### src/rtl/imem_fetch_ctrl.sv
// imem_fetch_ctrl: PC sequencer feeding IF/ID with stall, redirect flush and out-of-range halt
module imem_fetch_ctrl #(
  parameter int          IMEM_WORDS = 16,
  parameter logic [31:0] RESET_PC   = 32'h0000_0000,
  parameter logic [31:0] NOP_INSTR  = 32'h0000_0000
) (
  input  logic        clk,
  input  logic        rst,
  input  logic        stall_i,
  input  logic        redirect_i,
  input  logic [31:0] redirect_pc_i,
  output logic [31:0] imem_addr_o,
  input  logic [31:0] imem_data_i,
  output logic [31:0] if_id_instr_o,
  output logic [31:0] if_id_pc4_o,
  output logic        if_id_valid_o,
  output logic [31:0] pc_o,
  output logic        halted_o,
  output logic [15:0] fetch_count_o
);
  typedef enum logic {RUN, HALT} state_t;
  state_t      state, state_n;
  logic [31:0] pc, pc_n, instr, instr_n, pc4, pc4_n;
  logic        valid, valid_n, pc_ok, rd_ok;
  logic [15:0] cnt, cnt_n;
  function automatic logic in_range(input logic [31:0] a);
    return (a[1:0] == 2'b00) && ((a >> 2) < 32'(IMEM_WORDS));
  endfunction
  assign pc_ok         = in_range(pc);
  assign rd_ok         = in_range(redirect_pc_i);
  assign imem_addr_o   = pc;
  assign pc_o          = pc;
  assign if_id_instr_o = instr;
  assign if_id_pc4_o   = pc4;
  assign if_id_valid_o = valid;
  assign halted_o      = state == HALT;
  assign fetch_count_o = cnt;
  always_ff @(posedge clk) begin
    if (rst) begin
      state <= RUN;
      pc    <= RESET_PC;
      instr <= NOP_INSTR;
      pc4   <= 32'd0;
      valid <= 1'b0;
      cnt   <= 16'd0;
    end else begin
      state <= state_n;
      pc    <= pc_n;
      instr <= instr_n;
      pc4   <= pc4_n;
      valid <= valid_n;
      cnt   <= cnt_n;
    end
  end
  always_comb begin
    state_n = state;
    pc_n    = pc;
    instr_n = instr;
    pc4_n   = pc4;
    valid_n = valid;
    cnt_n   = cnt;
    if (redirect_i) begin
      pc_n    = redirect_pc_i;
      state_n = rd_ok ? RUN : HALT;
      instr_n = NOP_INSTR;
      valid_n = 1'b0;
    end else if (state == RUN && !stall_i) begin
      instr_n = pc_ok ? imem_data_i : NOP_INSTR;
      valid_n = pc_ok;
      pc4_n   = pc_ok ? pc + 32'd4 : pc4;
      pc_n    = pc_ok ? pc + 32'd4 : pc;
      cnt_n   = (pc_ok && cnt != 16'hFFFF) ? cnt + 16'd1 : cnt;
      state_n = pc_ok ? RUN : HALT;
    end
  end
endmodule
### config.mk
export PLATFORM = ihp-sg13g2
export DESIGN_NAME = imem_fetch_ctrl
export DESIGN_NICKNAME = d
export VERILOG_FILES = /design/src/rtl/imem_fetch_ctrl.sv
export SDC_FILE = /design/constraint.sdc
export NUM_CORES = 1
export LEC_CHECK = 0
export BUFFER_PORTS_ARGS = -buffer_cell sg13g2_buf_2
export CAP_MARGIN = 0
export CORE_MARGIN = 20
export CORE_UTILIZATION = 35
export DETAILED_ROUTE_END_ITERATION = 16
export PLACE_DENSITY = 0.69
export SYNTH_ARGS = -nofsm -noshare
export SYNTH_HDL_FRONTEND = slang
export SYNTH_SLANG_ARGS = --single-unit
### constraint.sdc
create_clock -name clk -period 1.46 [get_ports clk]
set_clock_uncertainty 0.15 [all_clocks]
set_input_delay 0.365 -clock clk [delete_from_list [all_inputs] [get_ports clk]]
set_output_delay 0.365 -clock clk [all_outputs]
set_load 0.005 [all_outputs]
==> flow_summary.json, run 1 <==
{
  "drt_first_pass_iters": 4,
  "drv_fanout": 1,
  "cp-start-kind": "flip-flop",
  "intPower_mw": 7.749,
  "startpoint": "imem_addr_o[25]",
  "drv_slew": 0,
  "hp-class": "primary input to flip-flop",
  "p_per_area_nw_per_um2": 647.0,
  "power_frac_seq_pct": 46.5,
  "io_pins": 214,
  "antenna_found_initial": 0,
  "layout_common_cells": "223 x buf_2, 114 x tiehi, 109 x dfrbpq_1",
  "crit_fanout": 6,
  "r2r_cells": 9,
  "postPlaceCellArea_um2": 12490,
  "relSlewSlack_pct": 91.16,
  "synthCells": 547,
  "fin_area_um2": 14350,
  "chipWidth_um": 204.5,
  "dp_hpwl_mm": 19.95,
  "maxCapViolCount": 0,
  "p_sw_share_pct": 16.56,
  "clkPwrFrac_pct": 48.9,
  "clk_path_buf_depth": 3,
  "crit_slowest_cell": "dfrbpq_2",
  "h-tree-depth": 5,
  "critPathArrivalTime_ns": 1.60,
  "max_stage_delay_ns": 0.18,
  "nNetsFinal": 1033,
  "crit_top_cell": "nor4_2",
  "finalCritPeriodShare_pct": 103.8,
  "synth.distinct_cells": 35,
  "design.die.area_um2": 41810,
  "grt_pass1_wl_mm": 36.13,
  "violations": "max-fanout violations, negative setup slack",
  "period_needed_ns": 1.516,
  "crit_path_cell_trace": "nor4_2 > buf_2 > nand4_1 > nor4_2 > buf_8 > buf_16 > buf_1 > nand3_1 > a21oi_1",
  "power_switching_mw": 1.538,
  "viasPerCell": 5.071,
  "max_clock_freq_ghz": 0.6596,
  "row_count": 42,
  "gr-total-overflow": 0,
  "multiInputGateArea_um2": 3309,
  "area_growth_pct": 51.58,
  "endpoint_kind": "flip-flop",
  "synth_area_um2": 9469,
  "diodes": 0,
  "nFillCells": 1457,
  "cts_root_buffer": "buf_8",
  "combinationalPowerShare_pct": 4.6,
  "grt_max_degree": 17,
  "wl_per_cell_um": 25.42,
  "syn_avg_cell_area_um2": 17.31,
  "via_count": 4954,
  "coreArea_um2": 26060,
  "rsz0062_at_grt": "yes",
  "drtAntennaViolNets": 0,
  "start_util_pct": 36.33,
  "die_h_um": 204.5,
  "worstPathRequired_ns": 1.55,
  "endpoint": "if_id_instr_o[21]",
  "drive_gt1_share_pct": 32.75,
  "r2r_start": "imem_addr_o[25]",
  "final_common_cell": "buf_2",
  "remaining_drc_errors": 0,
  "power_leakage_nw": 828.0,
  "initialDrtViolationCount": 178,
  "rrSetupSlack_ns": -0.06,
  "portBuffers": 213,
  "ys_seq_area_share_pct": 58.98,
  "clk_pin_slew_ns": 0.02,
  "yosysWarningCount": 1,
  "p_total_mw": 9.287,
  "gr-usage-all-layers_pct": 7.715,
  "cts_tree": "done",
  "outcome": "finished, violations left",
  "ir_drop_mv": 9.727,
  "final.setup.worst_slack_ns": -0.05604,
  "synth-main-ff-cell": "dfrbpq_1",
  "grt_pass1_vias": 5110,
  "hold_viol_final": 0,
  "ys_seq_elements": 114,
  "worst_slew_pin_slew_ns": 0.2217,
  "rr_endpoint": "if_id_instr_o[21]",
  "cts_buffers": 49,
  "clk_latency_ns": 0.37,
  "numClockSinks": 114,
  "wl_mm": 24.84,
  "regArea_um2": 5594,
  "gp_congestion": 0.6241,
  "tap_cells": 0,
  "setup_violations": 27,
  "path_class": "flip-flop to flip-flop"
}
## repair_timing
item | 4_1_cts | 5_1_grt
hold buffers | 0 | 2
endpoints found under the setup margin | 71 | 68
endpoints found under the hold margin | 0 | 2
setup buffers | 2 | 10
pin swaps | 22 | 32
resized for setup | 9 | 25
## metal layers
layer / routed length, um / GRT usage, % / part of all wire [%]
Metal2: 12570 / 18.12 / 51
Metal3: 11880 / 13.20 / 48
Metal4: 383 / 0.06338 / 1.5
Metal5: 0 / 0 / 0
## per-stage QoR
step	TNS, ns	hold WS [ns]	setup WS (ns)	std cells	utilization (%)
after floorplan	0	0.1125	0.0008170	660	-
after global placement	-4.199	0.1131	-0.1189	902	47.91
after detailed placement	-8.298	0.1137	-0.2322	902	47.91
after CTS	-1.266	0.0003537	-0.07570	967	54.23
after global routing	-4.426	0.002686	-0.1639	977	55.08
final	-0.8489	0.02742	-0.05604	977	55.08
## power groups by stage
stage / sequential (mW) / clock (mW) / combinational, mW
after global placement: 4.34 / 0 / 0.408
after CTS: 4.32 / 4.59 / 0.418
after global routing: 4.32 / 4.76 / 0.476
after detailed placement: 4.34 / 0 / 0.412
after floorplan: 4.35 / 0 / 0.177
final: 4.32 / 4.54 / 0.430
## logic make-up after synthesis
logic type / Yosys count / synth area share, %
mux: 1 / 0.1916
buf+inv: 84 / 7.358
flops: 114 / 58.98
simple gates: 242 / 22.53
other cells: 1 / 0.07664
xor+xnor: 8 / 1.226
compound gates: 97 / 9.638
## critical path, delay by kind of cell (launching register included)
family	cells	cell delay (ns)
buf+inv	4	0.40
compound gates	1	0.08
simple gates	4	0.58
flops	1	0.18
## worst min-delay path by stage
stage                              to            start  depth (start not counted)  slack (ns)
floorplan              if_id_pc4_o[0]   if_id_pc4_o[0]                          1        0.11
global placement      if_id_pc4_o[29]  if_id_pc4_o[29]                          1        0.11
detailed placement    if_id_pc4_o[14]  if_id_pc4_o[14]                          1        0.11
CTS                  if_id_instr_o[6]   imem_data_i[6]                          3      0.0004
global route         if_id_instr_o[5]   imem_data_i[5]                          3       0.003
finish              if_id_instr_o[18]  imem_data_i[18]                          3        0.03
## cell usage after synthesis (2+ instances only)
cell type  count  share of area [%]
dfrbpq_1     114                 59
nand3_1       36                3.4
nand2b_1       2               0.19
nor4_1        11                1.3
buf_8          4                1.0
or3_1          3               0.40
nor2_1        18                1.4
nand4_1        9                1.0
and3_1         5               0.67
xnor2_1        7                1.1
nor4_2         2               0.46
buf_1         58                4.4
buf_4          6               0.92
buf_2          2               0.19
a21oi_2        2               0.31
nand3b_1       2               0.27
a221oi_1       4               0.61
and2_1        31                3.0
nor3_1        12                1.1
or4_1          2               0.31
a21oi_1       75                7.2
inv_1         14               0.80
o21ai_1       16                1.5
nand2_1       99                7.6
or4_2          2               0.34
nor2b_1        2               0.19
## flip-flops by register name, summed over array words and instances, names as in the netlist
name and count:
if_id_instr_o 32, if_id_pc4_o 32, imem_addr_o 32, fetch_count_o 16
halted_o 1, if_id_valid_o 1
## area by class of cell
cell class              count  area share, %
tie cells                 114          5.764
multi-input cells         348          23.06
repair buffers            324          20.67
clock buffers              49          10.48
clock inverters            14         0.5309
inverters                  14         0.5309
flip-flops and latches    114          38.97
(Power assumes the default switching activity.)
==> run 2: changes to the inputs <==
- CORE_ASPECT_RATIO: default -> 0.9
- PLACE_DENSITY: 0.69 -> 0.67
- clock period: 1.46 -> 1.5 ns (I/O delays scaled with it)
==> flow_summary.json, run 2 (synthesized netlist as in run 1, its figures left out) <==
{
  "layout_common_cells": "224 x buf_2, 114 x tiehi, 112 x dfrbpq_1",
  "stdcell_count": 972,
  "chipWidth_um": 213.4,
  "wl_per_cell_um": 23.96,
  "violations": "max-fanout violations",
  "io_pins": 214,
  "hold_end": "fetch_count_o[11]",
  "start_util_pct": 36.24,
  "period_needed_ns": 1.449,
  "final_common_cell": "buf_2",
  "intPower_mw": 7.539,
  "cts_tree": "done",
  "clk_latency_ns": 0.36,
  "outcome": "finished, violations left",
  "row_count": 40,
  "pre_cts_ws_ns": -0.1426,
  "via_count": 4811,
  "grt_pass1_wl_mm": 34.39,
  "cts_buffers": 49,
  "final.setup.worst_slack_ns": 0.05100,
  "viasPerCell": 4.950,
  "design.die.area_um2": 41830,
  "drtAntennaViolNets": 0,
  "area_growth_pct": 50.89,
  "endpoint_kind": "flip-flop",
  "hold_viol_final": 0,
  "remaining_drc_errors": 0,
  "gr-usage-all-layers_pct": 7.334,
  "wl_mm": 23.29,
  "rr_endpoint": "if_id_instr_o[9]",
  "finalCritPeriodShare_pct": 96.60,
  "antenna_found_initial": 0,
  "critPathArrivalTime_ns": 1.53,
  "drv_slew": 0,
  "r2r_cells": 9,
  "nNetsFinal": 1028,
  "crit_fanout": 8,
  "relSlewSlack_pct": 92.84,
  "rrSetupSlack_ns": 0.05,
  "numClockSinks": 114,
  "setup-tns-final_ns": 0,
  "drt_first_pass_iters": 4,
  "die_h_um": 196.0,
  "max_clock_freq_ghz": 0.6901,
  "setup_violations": 0,
  "power_switching_mw": 1.465,
  "placed_cells": 904,
  "coreArea_um2": 26130,
  "cts_root_buffer": "buf_8",
  "diodes": 0,
  "clk_pin_slew_ns": 0.02,
  "h-tree-depth": 5,
  "grt_max_degree": 17,
  "holdPathStages": 2,
  "cp-start-kind": "flip-flop",
  "p_sw_share_pct": 16.27,
  "initialDrtViolationCount": 182,
  "hp-start": "rst",
  "p_per_area_nw_per_um2": 630.2,
  "rsz0062_at_grt": "yes",
  "ir_drop_mv": 8.876,
  "drive_gt1_share_pct": 32.10,
  "dp_hpwl_mm": 18.60,
  "combinationalPowerShare_pct": 4.5,
  "power_leakage_nw": 833.5,
  "tap_cells": 0,
  "clkPwrFrac_pct": 48.8,
  "worst_slew_pin_slew_ns": 0.1796,
  "grt_pass1_vias": 5046,
  "worstPathRequired_ns": 1.58,
  "gp_congestion": 0.5868,
  "hp-class": "primary input to flip-flop",
  "drv_fanout": 1,
  "maxCapViolCount": 0,
  "path_class": "flip-flop to flip-flop",
  "gr-total-overflow": 0,
  "clk_path_buf_depth": 3,
  "nFillCells": 1482,
  "r2r_start": "imem_addr_o[25]",
  "power_frac_seq_pct": 46.7,
  "portBuffers": 213
}
[run 2: cell count changes in the layout (fill, tap and decap cells not counted), sizes merged]
cell	before	now
buf	371	368
dlygate4sd3	2	0
[run 2: layout make-up]
class / count / area, um2 / area share (%)
clock buffer: 49 / 1504 / 10.53
clock inverter: 14 / 76.20 / 0.5333
inverter: 14 / 76.20 / 0.5333
multi-input combinational: 348 / 3268 / 22.87
sequential: 114 / 5588 / 39.11
tie: 114 / 827.4 / 5.790
timing repair buffer: 319 / 2948 / 20.63
[run 2: worst max-delay path by stage]
stage                          startpoint                end  slack [ns]  cells after the start
after detailed placement       redirect_i    if_id_pc4_o[16]       -0.14                      8
after floorplan                redirect_i  fetch_count_o[10]        0.02                      6
after global routing      imem_addr_o[25]   if_id_instr_o[0]       -0.07                      9
after CTS                 imem_addr_o[27]  fetch_count_o[12]       0.005                      6
after global placement         redirect_i     if_id_pc4_o[1]       -0.14                      8
final                     imem_addr_o[25]   if_id_instr_o[9]        0.05                      9
[run 2: stage by stage]
step	hold WS, ns	power, mW	util, %	area [um2]
final	0.03273	9.005	54.69	14290
after detailed placement	0.1153	4.624	47.79	12490
after CTS	0.01166	9.062	53.88	14080
after floorplan	0.1125	4.406	-	10290
after global placement	0.1137	4.619	47.79	12490
after global routing	0.003483	9.298	54.69	14290
[run 2: repair_timing]
item                                    CTS  global route
pin swaps                                 1            68
hold buffers                              0             0
endpoints found under the setup margin   66            76
setup buffers                             0             5
hold endpoints to repair                  0             0
resized for setup                         1            21
cloned                                    0             0
[run 2: layer usage]
metal	GRT usage (%)	vias up	wire (um)
Metal1	-	2646	-
Metal2	17.75	2108	12180
Metal3	12.15	57	10650
Metal4	0	0	451
Metal5	0	-	0
[run 2: power groups by stage]
stage | Clock [mW] | Sequential, mW | Combinational, mW
2_1_floorplan | 0 | 4.23 | 0.172
3_3_place_gp | 0 | 4.23 | 0.392
6_report | 4.40 | 4.20 | 0.405
5_1_grt | 4.64 | 4.20 | 0.455
4_1_cts | 4.47 | 4.20 | 0.397
3_5_place_dp | 0 | 4.23 | 0.395
[run 2: worst max-delay path, cell delays in order, from the launching register on]
cell	delay [ns]
dfrbpq_2	0.18
nor4_2	0.13
buf_2	0.11
nand4_1	0.10
buf_2	0.11
nor4_2	0.15
buf_8	0.14
buf_8	0.09
nand3_1	0.08
a21oi_1	0.08
==> run 3: changes to the inputs <==
--- a/constraint.sdc
+++ b/constraint.sdc
@@ -4,2 +4,2 @@
 set_output_delay 0.375 -clock clk [all_outputs]
-set_load 0.005 [all_outputs]
+set_load 0.05 [all_outputs]
==> flow_summary.json, run 3 (synthesized netlist as in run 1, its figures left out) <==
{
  "wl_per_cell_um": 24.88,
  "drive_gt1_share_pct": 34.88,
  "maxCapViolCount": 0,
  "cts_buffers": 49,
  "power_switching_mw": 1.658,
  "crit_fanout": 6,
  "combinationalPowerShare_pct": 6.2,
  "cts_tree": "done",
  "path_class": "flip-flop to flip-flop",
  "layout_common_cells": "228 x buf_2, 114 x tiehi, 98 x nand2_1",
  "drt_first_pass_iters": 4,
  "stdcell_count": 972,
  "gr-usage-all-layers_pct": 7.636,
  "start_util_pct": 36.24,
  "dp_hpwl_mm": 19.23,
  "violations": "max-fanout violations",
  "die_h_um": 196.0,
  "drv_slew": 0,
  "clkPwrFrac_pct": 48.1,
  "row_count": 40,
  "h-tree-depth": 5,
  "antenna_found_initial": 0,
  "nNetsFinal": 1028,
  "remaining_drc_errors": 0,
  "numClockSinks": 114,
  "ir_drop_mv": 12.46,
  "drtAntennaViolNets": 0,
  "power_frac_seq_pct": 45.7,
  "whs_ns": 0.03165,
  "setup-tns-final_ns": 0,
  "worstPathRequired_ns": 1.59,
  "power_leakage_nw": 839.5,
  "cts_root_buffer": "buf_8",
  "tap_cells": 0,
  "portBuffers": 213,
  "hold_viol_final": 0,
  "design.die.area_um2": 41830,
  "io_pins": 214,
  "rrSetupSlack_ns": 0.04,
  "period_needed_ns": 1.456,
  "via_count": 4817,
  "grt_pass1_wl_mm": 35.80,
  "cp-start-kind": "flip-flop",
  "placed_cells": 904,
  "clk_latency_ns": 0.36,
  "max_clock_freq_ghz": 0.6866,
  "critPathArrivalTime_ns": 1.54,
  "intPower_mw": 7.562,
  "p_sw_share_pct": 17.98,
  "rsz0062_at_grt": "yes",
  "diodes": 0,
  "gr-total-overflow": 0,
  "final_common_cell": "buf_2",
  "relSlewSlack_pct": 90.55,
  "setup_violations": 0,
  "drv_fanout": 1,
  "hp-class": "primary input to flip-flop",
  "viasPerCell": 4.956,
  "finalCritPeriodShare_pct": 97.10,
  "grt_max_degree": 17,
  "worst_slew_pin_slew_ns": 0.2370,
  "wl_mm": 24.18,
  "endpoint_kind": "flip-flop",
  "clk_pin_slew_ns": 0.03,
  "area_growth_pct": 51.27,
  "initialDrtViolationCount": 181,
  "chipWidth_um": 213.4,
  "outcome": "finished, violations left",
  "gp_congestion": 0.6027,
  "clk_path_buf_depth": 3,
  "p_per_area_nw_per_um2": 643.7,
  "grt_pass1_vias": 5167,
  "coreArea_um2": 26130
}
run 3: changes by cell type in the layout (fill, tap and decap cells not counted), sizes merged:
cell and delta:
dlygate4sd3 +1, buf -1
run 3: path summary, 6_finish.rpt:
path                   start  depth (start not counted)                 to
max          imem_addr_o[30]                          6  fetch_count_o[10]
min           imem_data_i[9]                          3   if_id_instr_o[9]
max reg2reg  imem_addr_o[30]                          6  fetch_count_o[10]
min reg2reg   if_id_pc4_o[0]                          1     if_id_pc4_o[0]
run 3: critical path, cell delays in order (launching register included):
cell	delay (ns)
dfrbpq_2	0.18
or4_1	0.24
nor4_2	0.18
buf_8	0.12
and4_2	0.22
nand4_1	0.15
a21oi_1	0.09
run 3: layer usage:
layer   wire length, um  vias to the layer above  share of wire (%)  track usage (%)
Metal5                0                        -                  0                0
Metal4              319                        0                1.3           0.1788
Metal3            10990                       56                 45            12.55
Metal2            12870                     2116                 53            18.42
Metal1                -                     2645                  -                -
run 3: stage by stage:
stage,area (um2),setup WS [ns],power (mW),util [%]
after floorplan,10340,0.001238,4.572,-
after global placement,12590,-0.1079,4.800,48.18
after detailed placement,12590,-0.1599,4.805,48.18
after CTS,14190,0.001981,9.263,54.32
after global routing,14320,-0.09013,9.492,54.83
final,14320,0.04350,9.221,54.83
run 3: power groups by stage:
stage	registers [mW]	clock network, mW	logic (mW)
detailed placement	4.24	0	0.562
finish	4.21	4.44	0.570
CTS	4.21	4.48	0.565
global placement	4.24	0	0.559
global route	4.22	4.66	0.620
floorplan	4.33	0	0.246
run 3: cell type report:
class | count | area, um2
clock buffer | 49 | 1504
clock inverter | 14 | 76.20
fill | 1452 | 11800
inverter | 14 | 76.20
multi-input combinational | 348 | 3250
sequential | 114 | 5632
tie | 114 | 827.4
timing repair buffer | 319 | 2959
run 3: timing repair:
| item | in CTS | in global routing |
|---|---|---|
| pin swaps | 6 | 55 |
| hold buffers | 0 | 1 |
| setup endpoints to repair | 40 | 47 |
| hold endpoints to repair | 0 | 1 |
| setup buffers | 0 | 4 |
| gates resized for setup | 3 | 13 |
